$ cat src/rtl/hash_bus_bridge_if.sv
// Bus-side and core-side signal bundles for the hash bridge.
// No logic, no latency: pure wiring.
// Backpressure lives in the modules that use these bundles.

// Register-bus beats between a bus initiator (master) and the bridge (slave).
interface hash_bus_if #(
  parameter int DW = 32
);
  logic          wr;
  logic [11:0]   waddr;
  logic [DW-1:0] wdata;
  logic          wr_ack;
  logic          rd;
  logic [11:0]   raddr;
  logic [DW-1:0] rdata;
  logic          read_valid;

  modport master (
    output wr, waddr, wdata, rd, raddr,
    input  wr_ack, rdata, read_valid
  );

  modport slave (
    input  wr, waddr, wdata, rd, raddr,
    output wr_ack, rdata, read_valid
  );
endinterface

// Native hash-core controls, driven by the bridge (master) into the core (slave).
interface hash_native_if #(
  parameter int AW = 32
);
  logic            start;
  logic            abort;
  logic            last;
  logic [3:0]      opcode;
  logic [AW-1:0]   data;
  logic            valid;
  logic            ready;
  logic            core_ready;
  logic            done;
  logic [8*AW-1:0] hash;
  logic            fault_inj_det;

  modport master (
    output start, abort, last, opcode, data, valid,
    input  ready, core_ready, done, hash, fault_inj_det
  );

  modport slave (
    input  start, abort, last, opcode, data, valid,
    output ready, core_ready, done, hash, fault_inj_det
  );
endinterface

$ cat src/rtl/hash_bus_bridge.sv
// Register front end: bus writes feed a word FIFO streamed into the hash core; digest captured for reads.
// wr_ack one cycle after each write; rdata combinational; start/abort pulse the cycle after the CTRL write.
// Core ready stalls the FIFO head; a push into a full FIFO with no pop that cycle is dropped and flagged.
module hash_bus_bridge #(
  parameter int BUS_DATA_WIDTH = 32,
  parameter int ARCH_SZ        = 32,
  parameter int FIFO_DEPTH     = 4
) (
  input  logic            clk,
  input  logic            rst,
  hash_bus_if.slave       bus_io,
  hash_native_if.master   core_io
);

  localparam int PW = $clog2(FIFO_DEPTH);
  localparam logic [PW:0] FULL_CNT = (PW+1)'(FIFO_DEPTH);

  localparam logic [9:0] A_CTRL   = 10'h000;
  localparam logic [9:0] A_DIN    = 10'h001;
  localparam logic [9:0] A_DLAST  = 10'h002;
  localparam logic [9:0] A_STATUS = 10'h003;
  localparam logic [9:0] A_HASH0  = 10'h040;

  typedef enum logic [1:0] {
    IDLE      = 2'd0,
    STREAM    = 2'd1,
    WAIT_DONE = 2'd2
  } state_t;

  state_t state_q, state_d;

  // FIFO storage: {last, word}
  logic [ARCH_SZ:0]  mem_q [FIFO_DEPTH];
  logic [PW-1:0]     wptr_q, rptr_q;
  logic [PW:0]       count_q;

  logic [3:0]            opcode_q;
  logic                  start_q, abort_q, wr_ack_q;
  logic [8*ARCH_SZ-1:0]  hash_q;
  logic                  done_stk_q, fault_stk_q, ovf_stk_q, err_stk_q;

  logic [9:0] wa, ra;
  logic       ctrl_wr, abort_req, start_req, start_ok, start_err, flush;
  logic       push_req, push, pop, ovf, capture;
  logic       fifo_empty, fifo_full;
  logic       stream_vld, busy;
  logic [ARCH_SZ:0] head;
  logic [7:0] status;
  logic [BUS_DATA_WIDTH-1:0] rdata_c;

  // Byte-lane bits of the addresses carry no meaning here.
  logic unused_addr_lsb;
  assign unused_addr_lsb = ^{bus_io.waddr[1:0], bus_io.raddr[1:0]};

  assign wa = bus_io.waddr[11:2];
  assign ra = bus_io.raddr[11:2];

  // Abort wins over start inside the same CTRL write; a fault in the same
  // cycle also refuses the start so the core is never kicked while faulting.
  assign ctrl_wr   = bus_io.wr && (wa == A_CTRL);
  assign abort_req = ctrl_wr && bus_io.wdata[1];
  assign start_req = ctrl_wr && !bus_io.wdata[1] && bus_io.wdata[0];
  assign start_ok  = start_req && (state_q == IDLE) && core_io.core_ready &&
                     !fault_stk_q && !core_io.fault_inj_det;
  assign start_err = start_req && !start_ok;
  assign flush     = abort_req || core_io.fault_inj_det;

  assign fifo_empty = (count_q == '0);
  assign fifo_full  = (count_q == FULL_CNT);
  assign head       = mem_q[rptr_q];

  // A pop frees a slot in the same cycle, so a push into a full FIFO is
  // still accepted when the core is draining it.
  assign push_req = bus_io.wr && ((wa == A_DIN) || (wa == A_DLAST));
  assign pop      = stream_vld && core_io.ready;
  assign push     = push_req && (!fifo_full || pop);
  assign ovf      = push_req && fifo_full && !pop;
  assign capture  = (state_q == WAIT_DONE) && core_io.done;

  // FSM state register
  always_ff @(posedge clk or posedge rst) begin
    if (rst) state_q <= IDLE;
    else     state_q <= state_d;
  end

  // FSM next state; abort and fault force IDLE from anywhere
  always_comb begin
    state_d = state_q;
    case (state_q)
      IDLE:      if (start_ok) state_d = STREAM;
      STREAM:    if (pop && head[ARCH_SZ]) state_d = WAIT_DONE;
      WAIT_DONE: if (core_io.done) state_d = IDLE;
      default:   state_d = IDLE;
    endcase
    if (flush) state_d = IDLE;
  end

  // FSM outputs: data only presented while streaming with a word queued
  always_comb begin
    stream_vld = (state_q == STREAM) && !fifo_empty;
    busy       = (state_q != IDLE);
  end

  // FIFO pointers and occupancy; flush empties the FIFO in one cycle
  always_ff @(posedge clk or posedge rst) begin
    if (rst) begin
      wptr_q  <= '0;
      rptr_q  <= '0;
      count_q <= '0;
    end else if (flush) begin
      wptr_q  <= '0;
      rptr_q  <= '0;
      count_q <= '0;
    end else begin
      if (push) wptr_q <= wptr_q + 1'b1;
      if (pop)  rptr_q <= rptr_q + 1'b1;
      case ({push, pop})
        2'b10:   count_q <= count_q + 1'b1;
        2'b01:   count_q <= count_q - 1'b1;
        default: count_q <= count_q;
      endcase
    end
  end

  // FIFO storage; contents are never observed while empty, so no reset
  always_ff @(posedge clk) begin
    if (push) mem_q[wptr_q] <= {(wa == A_DLAST), bus_io.wdata};
  end

  // Control pulses, opcode latch, digest shadow and sticky status flags
  always_ff @(posedge clk or posedge rst) begin
    if (rst) begin
      start_q     <= 1'b0;
      abort_q     <= 1'b0;
      wr_ack_q    <= 1'b0;
      opcode_q    <= '0;
      hash_q      <= '0;
      done_stk_q  <= 1'b0;
      fault_stk_q <= 1'b0;
      ovf_stk_q   <= 1'b0;
      err_stk_q   <= 1'b0;
    end else begin
      start_q  <= start_ok;
      abort_q  <= abort_req;
      wr_ack_q <= bus_io.wr;
      if (start_ok) opcode_q <= bus_io.wdata[7:4];
      if (capture)  hash_q   <= core_io.hash;
      if (start_ok)     done_stk_q <= 1'b0;
      else if (capture) done_stk_q <= 1'b1;
      if (core_io.fault_inj_det) fault_stk_q <= 1'b1;
      else if (abort_req)        fault_stk_q <= 1'b0;
      if (ovf)       ovf_stk_q <= 1'b1;
      if (start_err) err_stk_q <= 1'b1;
    end
  end

  // Read mux: STATUS and the eight digest words, everything else reads 0
  always_comb begin
    status  = {err_stk_q, ovf_stk_q, fault_stk_q, fifo_empty,
               fifo_full, done_stk_q, core_io.core_ready, busy};
    rdata_c = '0;
    if (bus_io.rd) begin
      if (ra == A_STATUS) rdata_c = BUS_DATA_WIDTH'(status);
      for (int i = 0; i < 8; i++) begin
        if (ra == A_HASH0 + 10'(i)) rdata_c = hash_q[i*ARCH_SZ +: ARCH_SZ];
      end
    end
  end

  assign bus_io.wr_ack     = wr_ack_q;
  assign bus_io.rdata      = rdata_c;
  assign bus_io.read_valid = bus_io.rd;

  assign core_io.start  = start_q;
  assign core_io.abort  = abort_q;
  assign core_io.opcode = opcode_q;
  assign core_io.valid  = stream_vld;
  assign core_io.data   = stream_vld ? head[ARCH_SZ-1:0] : '0;
  assign core_io.last   = stream_vld && head[ARCH_SZ];

endmodule
$ cat src/flat_wrapper.sv
// flat-port wrapper written by rule: the top's interface ports become plain ports
module hash_bus_bridge_flat 
#(
  parameter int BUS_DATA_WIDTH = 32,
  parameter int ARCH_SZ        = 32,
  parameter int FIFO_DEPTH     = 4
)
  (clk, rst, bus_io_wr, bus_io_waddr, bus_io_wdata, bus_io_rd, bus_io_raddr, bus_io_wr_ack, bus_io_rdata, bus_io_read_valid, core_io_start, core_io_abort, core_io_last, core_io_opcode, core_io_data, core_io_valid, core_io_ready, core_io_core_ready, core_io_done, core_io_hash, core_io_fault_inj_det);
  hash_bus_if bus_io_i ();
  hash_native_if core_io_i ();
  input  logic clk;
  input  logic rst;
  input wire logic [$bits(bus_io_i.wr)-1:0] bus_io_wr;
  input wire logic [$bits(bus_io_i.waddr)-1:0] bus_io_waddr;
  input wire logic [$bits(bus_io_i.wdata)-1:0] bus_io_wdata;
  input wire logic [$bits(bus_io_i.rd)-1:0] bus_io_rd;
  input wire logic [$bits(bus_io_i.raddr)-1:0] bus_io_raddr;
  output wire logic [$bits(bus_io_i.wr_ack)-1:0] bus_io_wr_ack;
  output wire logic [$bits(bus_io_i.rdata)-1:0] bus_io_rdata;
  output wire logic [$bits(bus_io_i.read_valid)-1:0] bus_io_read_valid;
  output wire logic [$bits(core_io_i.start)-1:0] core_io_start;
  output wire logic [$bits(core_io_i.abort)-1:0] core_io_abort;
  output wire logic [$bits(core_io_i.last)-1:0] core_io_last;
  output wire logic [$bits(core_io_i.opcode)-1:0] core_io_opcode;
  output wire logic [$bits(core_io_i.data)-1:0] core_io_data;
  output wire logic [$bits(core_io_i.valid)-1:0] core_io_valid;
  input wire logic [$bits(core_io_i.ready)-1:0] core_io_ready;
  input wire logic [$bits(core_io_i.core_ready)-1:0] core_io_core_ready;
  input wire logic [$bits(core_io_i.done)-1:0] core_io_done;
  input wire logic [$bits(core_io_i.hash)-1:0] core_io_hash;
  input wire logic [$bits(core_io_i.fault_inj_det)-1:0] core_io_fault_inj_det;
  assign bus_io_i.wr = bus_io_wr;
  assign bus_io_i.waddr = bus_io_waddr;
  assign bus_io_i.wdata = bus_io_wdata;
  assign bus_io_i.rd = bus_io_rd;
  assign bus_io_i.raddr = bus_io_raddr;
  assign bus_io_wr_ack = bus_io_i.wr_ack;
  assign bus_io_rdata = bus_io_i.rdata;
  assign bus_io_read_valid = bus_io_i.read_valid;
  assign core_io_start = core_io_i.start;
  assign core_io_abort = core_io_i.abort;
  assign core_io_last = core_io_i.last;
  assign core_io_opcode = core_io_i.opcode;
  assign core_io_data = core_io_i.data;
  assign core_io_valid = core_io_i.valid;
  assign core_io_i.ready = core_io_ready;
  assign core_io_i.core_ready = core_io_core_ready;
  assign core_io_i.done = core_io_done;
  assign core_io_i.hash = core_io_hash;
  assign core_io_i.fault_inj_det = core_io_fault_inj_det;
  hash_bus_bridge #(.BUS_DATA_WIDTH(BUS_DATA_WIDTH), .ARCH_SZ(ARCH_SZ), .FIFO_DEPTH(FIFO_DEPTH)) u_core (.clk(clk), .rst(rst), .bus_io(bus_io_i), .core_io(core_io_i));
endmodule
$ cat config.mk
export PLATFORM = asap7
export DESIGN_NAME = hash_bus_bridge_flat
export DESIGN_NICKNAME = d
export VERILOG_FILES = /design/src/rtl/hash_bus_bridge_if.sv /design/src/rtl/hash_bus_bridge.sv /design/src/flat_wrapper.sv
export SDC_FILE = /design/constraint.sdc
export NUM_CORES = 1
export LEC_CHECK = 0
export CAP_MARGIN = 20
export CORE_UTILIZATION = 53
export CORNER = BC
export DETAILED_ROUTE_END_ITERATION = 8
export DONT_BUFFER_PORTS = 1
export GPL_ROUTABILITY_DRIVEN = 1
export PLACE_DENSITY = 0.71
export SYNTH_ARGS = -nofsm -noshare
export SYNTH_HDL_FRONTEND = slang
export SYNTH_SLANG_ARGS = --single-unit
$ cat constraint.sdc
# times in ps, capacitances in fF
create_clock -name clk -period 700 [get_ports clk]
set_input_delay 70 -clock clk [delete_from_list [all_inputs] [get_ports clk]]
set_output_delay 70 -clock clk [all_outputs]
set_load 2 [all_outputs]
==> flow_summary.toml, run 1 <==
[run_status]
status = "finished, final reports clean"

[placed_design]
gp_congestion = 0.6029
dp_worst_setup_slack_ps = 294.0
numPortBuffers = 0
post-dp-hpwl_mm = 5.253

[setup_path]
crit_chain = "INVx1 -> OA211x2 -> OA21x2"
worstPathRequired_ps = 630
slowest_stage = "INVx1"
worstPathArrival_ps = 413
path_buf_inv = 1
cp_top_family = "buffers and inverters"
critical-path-max-stage-delay_ps = 114
critPathMaxFanout = 34
crit_type = "reg2out"
critPathLaunchType = "register"
crit_path_end_kind = "primary output"

[cells_and_area]
diodes = 0
multi_input_area_sq_um = 137.5
layout-drive-gt1-share = 0.4029
final_common_cell = "NAND2x1"
nets = 2796
regArea_sq_um = 143.1
fillers = 2855
most-common-layout-cells = "NAND2x1, OA21x2, BUFx2"
syn_to_final_growth_pct = 11.83

[floorplan]
fp.dieW_microns = 25.76
num_rows = 87
core-area_sq_um = 556.9
die_area_sq_um = 663.4
fp.dieH_microns = 25.76
initial_core_util = 0.5372
io_pins = 394

[yosys]
synth-seq-cells = 408
synth_cell_types = 41
syn_inst = 2034
syn_area_sq_um = 299.2
syn_area_per_cell_sq_um = 0.1471
ys_seq_area_frac = 0.4784
yosysWarnings = 1

[power]
combinationalPowerShare = 0.113
p_per_area_nw_per_um2 = 5229
seqPwrFrac = 0.508
pwr-share-clk = 0.379
vdd_drop_max_uv = 2232
total_leakage_power_nw = 196.1
intPower_w = 0.001297
swShare = 0.2584
p_sw_w = 0.0004521

[worst_hold_path]
hold_class = "in2async"

[route]
first_iter_violations = 645
drt-total-wl_mm = 7.653
avgRoutedWirePerCell_microns = 2.871
vias = 21279
first_pass_iters = 4
drt_drc_violations_left = 0
viasPerCell = 7.982
ant_nets = 0

[timing]
relSlewSlack = 0.1184
fin_tns_setup_ps = 0
finalCritPeriodShare = 0.6895
final.min_clock_period_ps = 482.6
setup_slack_ps = 217.4
hold_violations = 0
worstMarginPinSlew_ps = 282.1
rsz0062_at_grt = "no"
max_freq_mhz = 2072
drv_slew = 0
setup_viol_count_final = 0
skew_ps = 8.689

[clocking]
cts-root-buf = "BUFx8"
cts.path.max_buffers = 3
cts_made_buffers = 22
cts_setup_buffers = 0
cts_tree = "done"
worst_skew_pair.late_latency_ps = 73
clock-sinks = 408
h-tree-depth = 1
cts.clk_slew.worst_paths_ps = 15

[flow_run]
maxCapViolCount = 0

[grt]
grt_pass1_wl_mm = 11.21
grtUsageTotal = 0.1344
grt_max_degree = 140
grt_overflow = 0
grt_pass1_vias = 19062
cells by family (layout without fill, tap and decap cells):
group           Yosys count  count (layout)  synth area share
compound gates          715             715            0.2669
buf+inv                 269             452           0.06190
xor+xnor                  3               3          0.001608
other cells               1             276         0.0001462
flops                   408             408            0.4784
simple gates            638             638            0.1910
power by group through the flow:
stage                     clock (W)  combinational (W)  sequential (W)
after floorplan                   0           0.000143        0.000922
after global placement            0           0.000149        0.000910
after detailed placement          0           0.000150        0.000910
after CTS                  0.000666           0.000194        0.000889
after global routing       0.000690           0.000206        0.000890
final                      0.000663           0.000197        0.000889
timing repair:
item | CTS | global route
hold endpoints to repair | 416 | 8
gates resized for setup | 0 | 0
hold buffers | 284 | 8
area by class of cell:
cell class              count  area share
clock buffers              29     0.02423
clock inverters            11    0.003792
inverters                 110     0.01456
multi-input cells        1356      0.4111
flip-flops and latches    408      0.4278
well taps                 174     0.01517
tie cells                 276     0.03609
repair buffers            302     0.06729
synth_stat cells (all sizes together):
master | count | area share
OA211 | 94 | 0.037
OA31 | 5 | 0.0037
OA21 | 474 | 0.16
NAND3 | 2 | 0.0011
DFFASRHQN | 276 | 0.35
NOR3 | 5 | 0.0027
OAI21 | 20 | 0.0078
OR4 | 13 | 0.0045
OA33 | 9 | 0.0044
AO222 | 2 | 0.0012
AO211 | 4 | 0.0031
OA222 | 7 | 0.0041
OR2 | 31 | 0.0091
AOI22 | 8 | 0.0039
AND5 | 5 | 0.0019
AOI221 | 18 | 0.012
OR3 | 27 | 0.0081
TIEHI | 1 | 0.00015
AO21 | 40 | 0.012
OA22 | 1 | 0.00049
INV | 110 | 0.016
XNOR2 | 3 | 0.0016
OR5 | 8 | 0.0031
AND2 | 22 | 0.0064
AOI21 | 6 | 0.0023
NAND2 | 489 | 0.14
AND3 | 13 | 0.0038
AOI211 | 9 | 0.0053
DFFHQN | 132 | 0.13
BUF | 159 | 0.046
AO221 | 14 | 0.0068
AO32 | 4 | 0.0016
AND4 | 7 | 0.0024
NOR2 | 16 | 0.0049
flip-flops by register name, summed over array words and instances, names as in the netlist:
signal and flops:
u_core.hash_q 256, u_core.core_io.start 1, u_core.ovf_stk_q 1, u_core.fault_stk_q 1
u_core.count_q 3, u_core.bus_io.wr_ack 1, u_core.done_stk_q 1, u_core.err_stk_q 1
u_core.core_io.opcode 4, u_core.wptr_q 2, u_core.mem_q 132, u_core.core_io.abort 1
u_core.rptr_q 2, u_core.state_q 2
final timing paths:
path                                                     from                              to  slack, ps  cells past startpoint
worst min register to register   u_core.ovf_stk_q$_DFFE_PP0P_    u_core.ovf_stk_q$_DFFE_PP0P_         37                      1
min in group clk                            core_io_hash[243]  u_core.hash_q[243]$_DFFE_PP0P_          8                      2
max in group asynchronous                                 rst  u_core.hash_q[125]$_DFFE_PP0P_        430                      4
worst max register to register  u_core.state_q[0]$_DFFE_PP0P_  u_core.hash_q[253]$_DFFE_PP0P_        302                      5
worst max-delay path             u_core.rptr_q[1]$_DFFE_PP0P_                    core_io_last        217                      3
worst min-delay path                                      rst  u_core.hash_q[249]$_DFFE_PP0P_          8                      2
per-stage QoR:
step,area (sq um),util,hold slack (ps),std cells,total power [W]
finish,334.5,0.6008,7.807,2666,0.001749
global route,334.5,0.6008,2.413,2666,0.001786
CTS,334.0,0.5997,0.009943,2658,0.001749
detailed placement,303.9,0.5457,37.60,2334,0.001060
global placement,303.9,0.5457,37.57,2334,0.001059
floorplan,311.2,-,35.80,2309,0.001065
layer usage:
metal / wire length [microns] / GRT usage
M7: 0 / 0
M6: 0 / 0
M5: 343 / 0.03566
M4: 1172 / 0.05585
M3: 3599 / 0.2624
M2: 2538 / 0.3085
Note: power is estimated with default switching activity, not from simulation.
==> inputs of run 2 (changes only) <==
--- a/config.mk
+++ b/config.mk
@@ -5,6 +5,7 @@
 export SDC_FILE = /design/constraint.sdc
 export NUM_CORES = 1
 export LEC_CHECK = 0
+export ABC_AREA = 1
 export CAP_MARGIN = 20
 export CORE_UTILIZATION = 53
 export CORNER = BC
==> constraint.sdc (replaced) <==
# times in ps, capacitances in fF
create_clock -name clk -period 453 [get_ports clk]
set_input_delay 45.3 -clock clk [delete_from_list [all_inputs] [get_ports clk]]
set_output_delay 45.3 -clock clk [all_outputs]
set_load 2 [all_outputs]
==> flow_summary.toml, run 2 <==
[clocking]
cts_made_buffers = 22
ctsResizeCount = 0
postCtsHoldBufs = 493
clock-sinks = 408
cts_setup_buffers = 0
cts.clk_slew.worst_paths_ps = 17
cts-root-buf = "BUFx8"
h-tree-depth = 1
cts.path.max_buffers = 3
worst_skew_pair.late_latency_ps = 71
cts_tree = "done"

[cells_and_area]
syn_to_final_growth_pct = 27.92
largest_reg_flops = 256
most-common-layout-cells = "BUFx2, AO21x1, NOR2x1"
nets = 3469
top_register = "u_core.hash_q"
postLayoutCoreUtil = 0.6824
diodes = 0
layout-drive-gt1-share = 0.3469
final_common_cell = "BUFx2"

[setup_path]
crit_chain = "AND2x4 -> NAND2x1 -> AND2x4 -> INVx1 -> BUFx6f -> AOI21x1"
reg2reg_depth = 11
crit_type = "reg2out"
worstPathRequired_ps = 408
path_buf_inv = 2
worstPathArrival_ps = 318
slowest_stage = "DFFASRHQNx1"
crit_top_cell = "AND2x4"
critPathMaxFanout = 22
critical_path_depth = 6
critPathLaunchType = "register"
cp_top_family = "buffers and inverters"
crit_path_end_kind = "primary output"
critical-path-max-stage-delay_ps = 58

[power]
total_leakage_power_nw = 224.9
vdd_drop_max_uv = 3482
p_per_area_nw_per_um2 = 7923

[placed_design]
post-dp-hpwl_mm = 5.106
numPortBuffers = 0
gp_congestion = 0.6045

[yosys]
synthMostInstantiatedCell = "AO21x1"
yosysTopAreaCell = "DFFASRHQNx1"
synth_cell_types = 34
synthTopCellsByArea = "DFFASRHQNx1, AO21x1, DFFHQNx1"
ys_seq_area_frac = 0.4851
synth-seq-cells = 408
synthArstFlopShare = 0.6765
synth-main-ff-cell = "DFFASRHQNx1"
syn_inst = 2086
syn_area_sq_um = 295.0
synth_top_area_share = 0.3547
synthTopCellsByCount = "AO21x1, NOR2x1, DFFASRHQNx1"
syn_area_per_cell_sq_um = 0.1414
yosysWarnings = 1

[timing]
skew_ps = 5.829
finalCritPeriodShare = 0.8028
fin_tns_setup_ps = 0
hold_violations = 2
drv_slew = 0
max_freq_mhz = 2750
rsz0062_at_grt = "no"
relSlewSlack = 0.06745
setup_viol_count_final = 0
whs_ps = -2.993
final.min_clock_period_ps = 363.7
worstMarginPinSlew_ps = 298.4

[route]
ant_nets = 0
drt_drc_violations_left = 0
first_iter_violations = 712
avgRoutedWirePerCell_microns = 2.475
drt-total-wl_mm = 8.257
viasPerCell = 7.279
first_pass_iters = 4
vias = 24283

[floorplan]
io_pins = 394
core-area_sq_um = 553.0
fp.dieH_microns = 25.59
initial_core_util = 0.5334
fp.dieW_microns = 25.59
num_rows = 87
die_area_sq_um = 655.0

[flow_run]
maxCapViolCount = 0

[grt]
grtUsageTotal = 0.1353
grt_pass1_vias = 20538
grt_max_degree = 102
grt_pass1_wl_mm = 11.18
grt_overflow = 0

[run_status]
violations = "hold timing"
status = "finished with violations"

[worst_hold_path]
hold_class = "in2async"
run 2: changes by cell type after synthesis, sizes merged, moves of 94 or more:
cell   delta
OA211    -94
OA21    -398
AO21    +493
NOR2    +302
OAI21   +127
NAND2   -373
run 2: cell families after synthesis:
| logic type | synth area share |
|---|---|
| other | 0.0001483 |
| buffers and inverters | 0.06212 |
| flip-flops | 0.4851 |
| AO/OA/AOI/OAI | 0.2974 |
| AND/OR/NAND/NOR | 0.1541 |
| XOR/XNOR | 0.001087 |
run 2: report_power, final:
group	leakage, nW	switching [W]	total (W)	internal, W
sequential	52.5	0.0000929	0.00149	0.00139
combinational	164	0.000214	0.000526	0.000311
clock	8.17	0.000496	0.000977	0.000481
run 2: layout make-up:
| type | count | area (sq um) |
|---|---|---|
| multi-input cells | 1376 | 133.7 |
| inverters | 153 | 6.809 |
| fillers | 2366 | 175.7 |
| flip-flops and latches | 408 | 143.1 |
| well taps | 174 | 5.074 |
| clock buffers | 27 | 7.494 |
| clock inverters | 10 | 1.152 |
| tie cells | 276 | 12.07 |
| repair buffers | 912 | 68.02 |
run 2: per-stage QoR:
| step | hold WS, ps | instance area (sq um) | total power [W] | std cells | setup slack, ps |
|---|---|---|---|---|---|
| floorplan | 35.26 | 307.1 | 0.001770 | 2361 | 148.7 |
| global placement | 35.46 | 304.7 | 0.001783 | 2420 | 100.1 |
| detailed placement | 35.48 | 304.7 | 0.001787 | 2420 | 99.05 |
| CTS | -30.86 | 349.2 | 0.002884 | 2950 | 95.96 |
| global route | -0.8641 | 377.4 | 0.003048 | 3336 | 75.35 |
| finish | -2.993 | 377.4 | 0.002990 | 3336 | 89.33 |
run 2: worst paths after layout:
kind | start | end | slack (ps)
min in group clk | bus_io_wdata[1] | u_core.mem_q[0][1]$_DFFE_PP_ | 2
worst max register to register | u_core.state_q[0]$_DFFE_PP0P_ | u_core.mem_q[1][2]$_DFFE_PP_ | 131
worst min-delay path | rst | u_core.core_io.abort$_DFF_PP0_ | -3
worst min register to register | u_core.ovf_stk_q$_DFFE_PP0P_ | u_core.ovf_stk_q$_DFFE_PP0P_ | 38
worst max-delay path | u_core.count_q[0]$_DFFE_PP0P_ | core_io_data[4] | 89
max in group asynchronous | rst | u_core.hash_q[179]$_DFFE_PP0P_ | 287
run 2: metal layers:
metal  wire length (microns)  global-route usage  vias to the layer above
M1                         -                   -                     8805
M7                         0                   0                        -
M6                         0                   0                        0
M4                      1090             0.04474                      355
M5                       441             0.04319                        2
M3                      4303              0.2887                     2150
M2                      2421              0.2848                    12971
run 2: worst register-to-register path: cells and delay by family, from the launching register on:
family,cells,stage delay [ps]
AOI/OAI and AO/OA,2,86
DFF,1,54
buffers and inverters,3,67
and+or+nand+nor,6,98
==> inputs of run 3 (changes only) <==
--- a/config.mk
+++ b/config.mk
@@ -12,7 +12,7 @@
 export DETAILED_ROUTE_END_ITERATION = 8
 export DONT_BUFFER_PORTS = 1
 export GPL_ROUTABILITY_DRIVEN = 1
-export PLACE_DENSITY = 0.71
+export PLACE_DENSITY = 0.73
 export SYNTH_ARGS = -nofsm -noshare
 export SYNTH_HDL_FRONTEND = slang
 export SYNTH_SLANG_ARGS = --single-unit
==> constraint.sdc (replaced) <==
# times in ps, capacitances in fF
create_clock -name clk -period 300 [get_ports clk]
set_input_delay 30 -clock clk [delete_from_list [all_inputs] [get_ports clk]]
set_output_delay 30 -clock clk [all_outputs]
set_load 2 [all_outputs]
==> flow_summary.toml, run 3 (synthesis gave the netlist of run 2 again) <==
[timing]
rsz0062_at_grt = "no"
setup_viol_count_final = 0
hold_violations = 81
skew_ps = 10.63
finalCritPeriodShare = 0.9746
whs_ps = -22.78
final.min_clock_period_ps = 292.4
worstMarginPinSlew_ps = 214.3
drv_slew = 0
fin_tns_setup_ps = 0
max_freq_mhz = 3420
relSlewSlack = 0.3303

[run_status]
violations = "hold timing"
status = "finished with violations"

[route]
drt-m2-wl_mm = 2.472
avgRoutedWirePerCell_microns = 2.611
viasPerCell = 7.396
first_pass_iters = 4
vias = 26620
ant_nets = 0
route.m3.wl_mm = 4.857
first_iter_violations = 798
drt-total-wl_mm = 9.396
wl_m4_mm = 1.521
drt_drc_violations_left = 0

[floorplan]
die_area_sq_um = 655.0
core-area_sq_um = 553.0
num_rows = 87
io_pins = 394
initial_core_util = 0.5334
fp.dieH_microns = 25.59
fp.dieW_microns = 25.59

[setup_path]
reg2reg_depth = 12
critical-path-max-stage-delay_ps = 50
critPathMaxFanout = 68
crit_chain = "BUFx4 -> AO21x1 -> AO21x1 -> AOI21x1"
cp_top_family = "compound AO/OA/AOI/OAI gates"
r2r-start = "u_core.state_q[0]$_DFFE_PP0P_"
crit_top_cell = "AO21x1"
worstPathRequired_ps = 270
r2r_slack_ps = 8
crit_type = "reg2out"
worstPathArrival_ps = 262
slowest_stage = "BUFx4"
crit_path_end_kind = "primary output"
reg2reg_to = "u_core.mem_q[0][30]$_DFFE_PP_"
critPathLaunchType = "register"
path_buf_inv = 1

[power]
vdd_drop_max_uv = 5351
power_w = 0.004722
p_per_area_nw_per_um2 = 11860
total_leakage_power_nw = 242.4

[clocking]
clock-sinks = 408
cts_made_buffers = 23
cts.path.max_buffers = 3
worst_skew_pair.late_latency_ps = 77
cts_tree = "done"
cts-root-buf = "BUFx8"
cts.clk_slew.worst_paths_ps = 21
h-tree-depth = 1

[grt]
grt_pass1_wl_mm = 11.39
grt_max_degree = 79
grtUsageTotal = 0.1379
grt_pass1_vias = 20592
grt_overflow = 0

[worst_hold_path]
hold_class = "in2reg"
min_to = "u_core.hash_q[213]$_DFFE_PP0P_"
min_from = "core_io_hash[213]"
hold_depth = 3

[cells_and_area]
stdcell_area_sq_um = 398.1
largest_reg_flops = 256
top_register = "u_core.hash_q"
layout-drive-gt1-share = 0.3974
syn_to_final_growth_pct = 34.93
nets = 3728
most-common-layout-cells = "BUFx2, AO21x1, NOR2x1"
diodes = 0
final_common_cell = "BUFx2"
fillers = 2062

[placed_design]
gp_congestion = 0.5985
post-dp-hpwl_mm = 5.281
place_area_sq_um = 308.0
numPortBuffers = 0

[flow_run]
maxCapViolCount = 0
==> run 3: per-layer routing <==
metal | vias up | track usage | share of wire
M5 | 14 | 0.04102 | 0.057
M2 | 13818 | 0.2897 | 0.26
M7 | - | 0 | 0.00011
M1 | 9326 | - | -
M6 | 2 | 0 | 0.00074
M3 | 3016 | 0.2923 | 0.52
M4 | 444 | 0.05136 | 0.16
==> run 3: power breakdown <==
part	switching [W]	internal, W
clock	0.000781	0.000801
combinational	0.000362	0.000527
sequential	0.000149	0.00210
total	0.00129	0.00343
==> run 3: repair_timing <==
action | in CTS | in global routing
endpoints found under the setup margin | 27 | 11
cloned | 0 | 0
setup buffers | 0 | 1
gates resized for setup | 1 | 2
hold endpoints to repair | 452 | 404
hold buffers | 501 | 601
==> run 3: how the worst max path moves through the flow <==
stage | from | endpoint | slack [ps] | depth (start not counted)
floorplan | rst | u_core.bus_io.wr_ack$_DFF_PP0_ | 11 | 1
global placement | u_core.count_q[0]$_DFFE_PP0P_ | u_core.mem_q[0][25]$_DFFE_PP_ | 28 | 10
detailed placement | bus_io_raddr[10] | bus_io_rdata[29] | 26 | 10
CTS | u_core.state_q[0]$_DFFE_PP0P_ | core_io_data[10] | 12 | 7
global route | u_core.state_q[0]$_DFFE_PP0P_ | u_core.mem_q[0][25]$_DFFE_PP_ | 1 | 12
finish | u_core.rptr_q[0]$_DFFE_PP0P_ | core_io_data[3] | 8 | 4
==> run 3: metrics by stage <==
stage,cells,hold slack (ps),setup WS [ps],utilization
after floorplan,2361,20.03,10.95,-
after detailed placement,2454,20.16,25.51,0.5569
final,3599,-22.78,7.617,0.7198
after CTS,2997,-47.85,11.64,0.6401
after global routing,3599,-24.92,1.016,0.7198
after global placement,2454,20.16,27.96,0.5569
==> run 3: area by class of cell <==
| class | instances | area [sq um] | area share |
|---|---|---|---|
| clock buffer | 32 | 8.311 | 0.02088 |
| clock inverter | 10 | 1.181 | 0.002967 |
| inverter | 153 | 6.823 | 0.01714 |
| multi-input combinational | 1376 | 133.8 | 0.3361 |
| sequential | 408 | 143.1 | 0.3595 |
| tap | 174 | 5.074 | 0.01275 |
| tie | 276 | 12.07 | 0.03033 |
| timing repair buffer | 1170 | 87.70 | 0.2203 |
==> run 3: worst min-delay path, cell delays in order <==
cell and delay (ps):
BUFx2 11, AO21x1 15, BUFx2 13
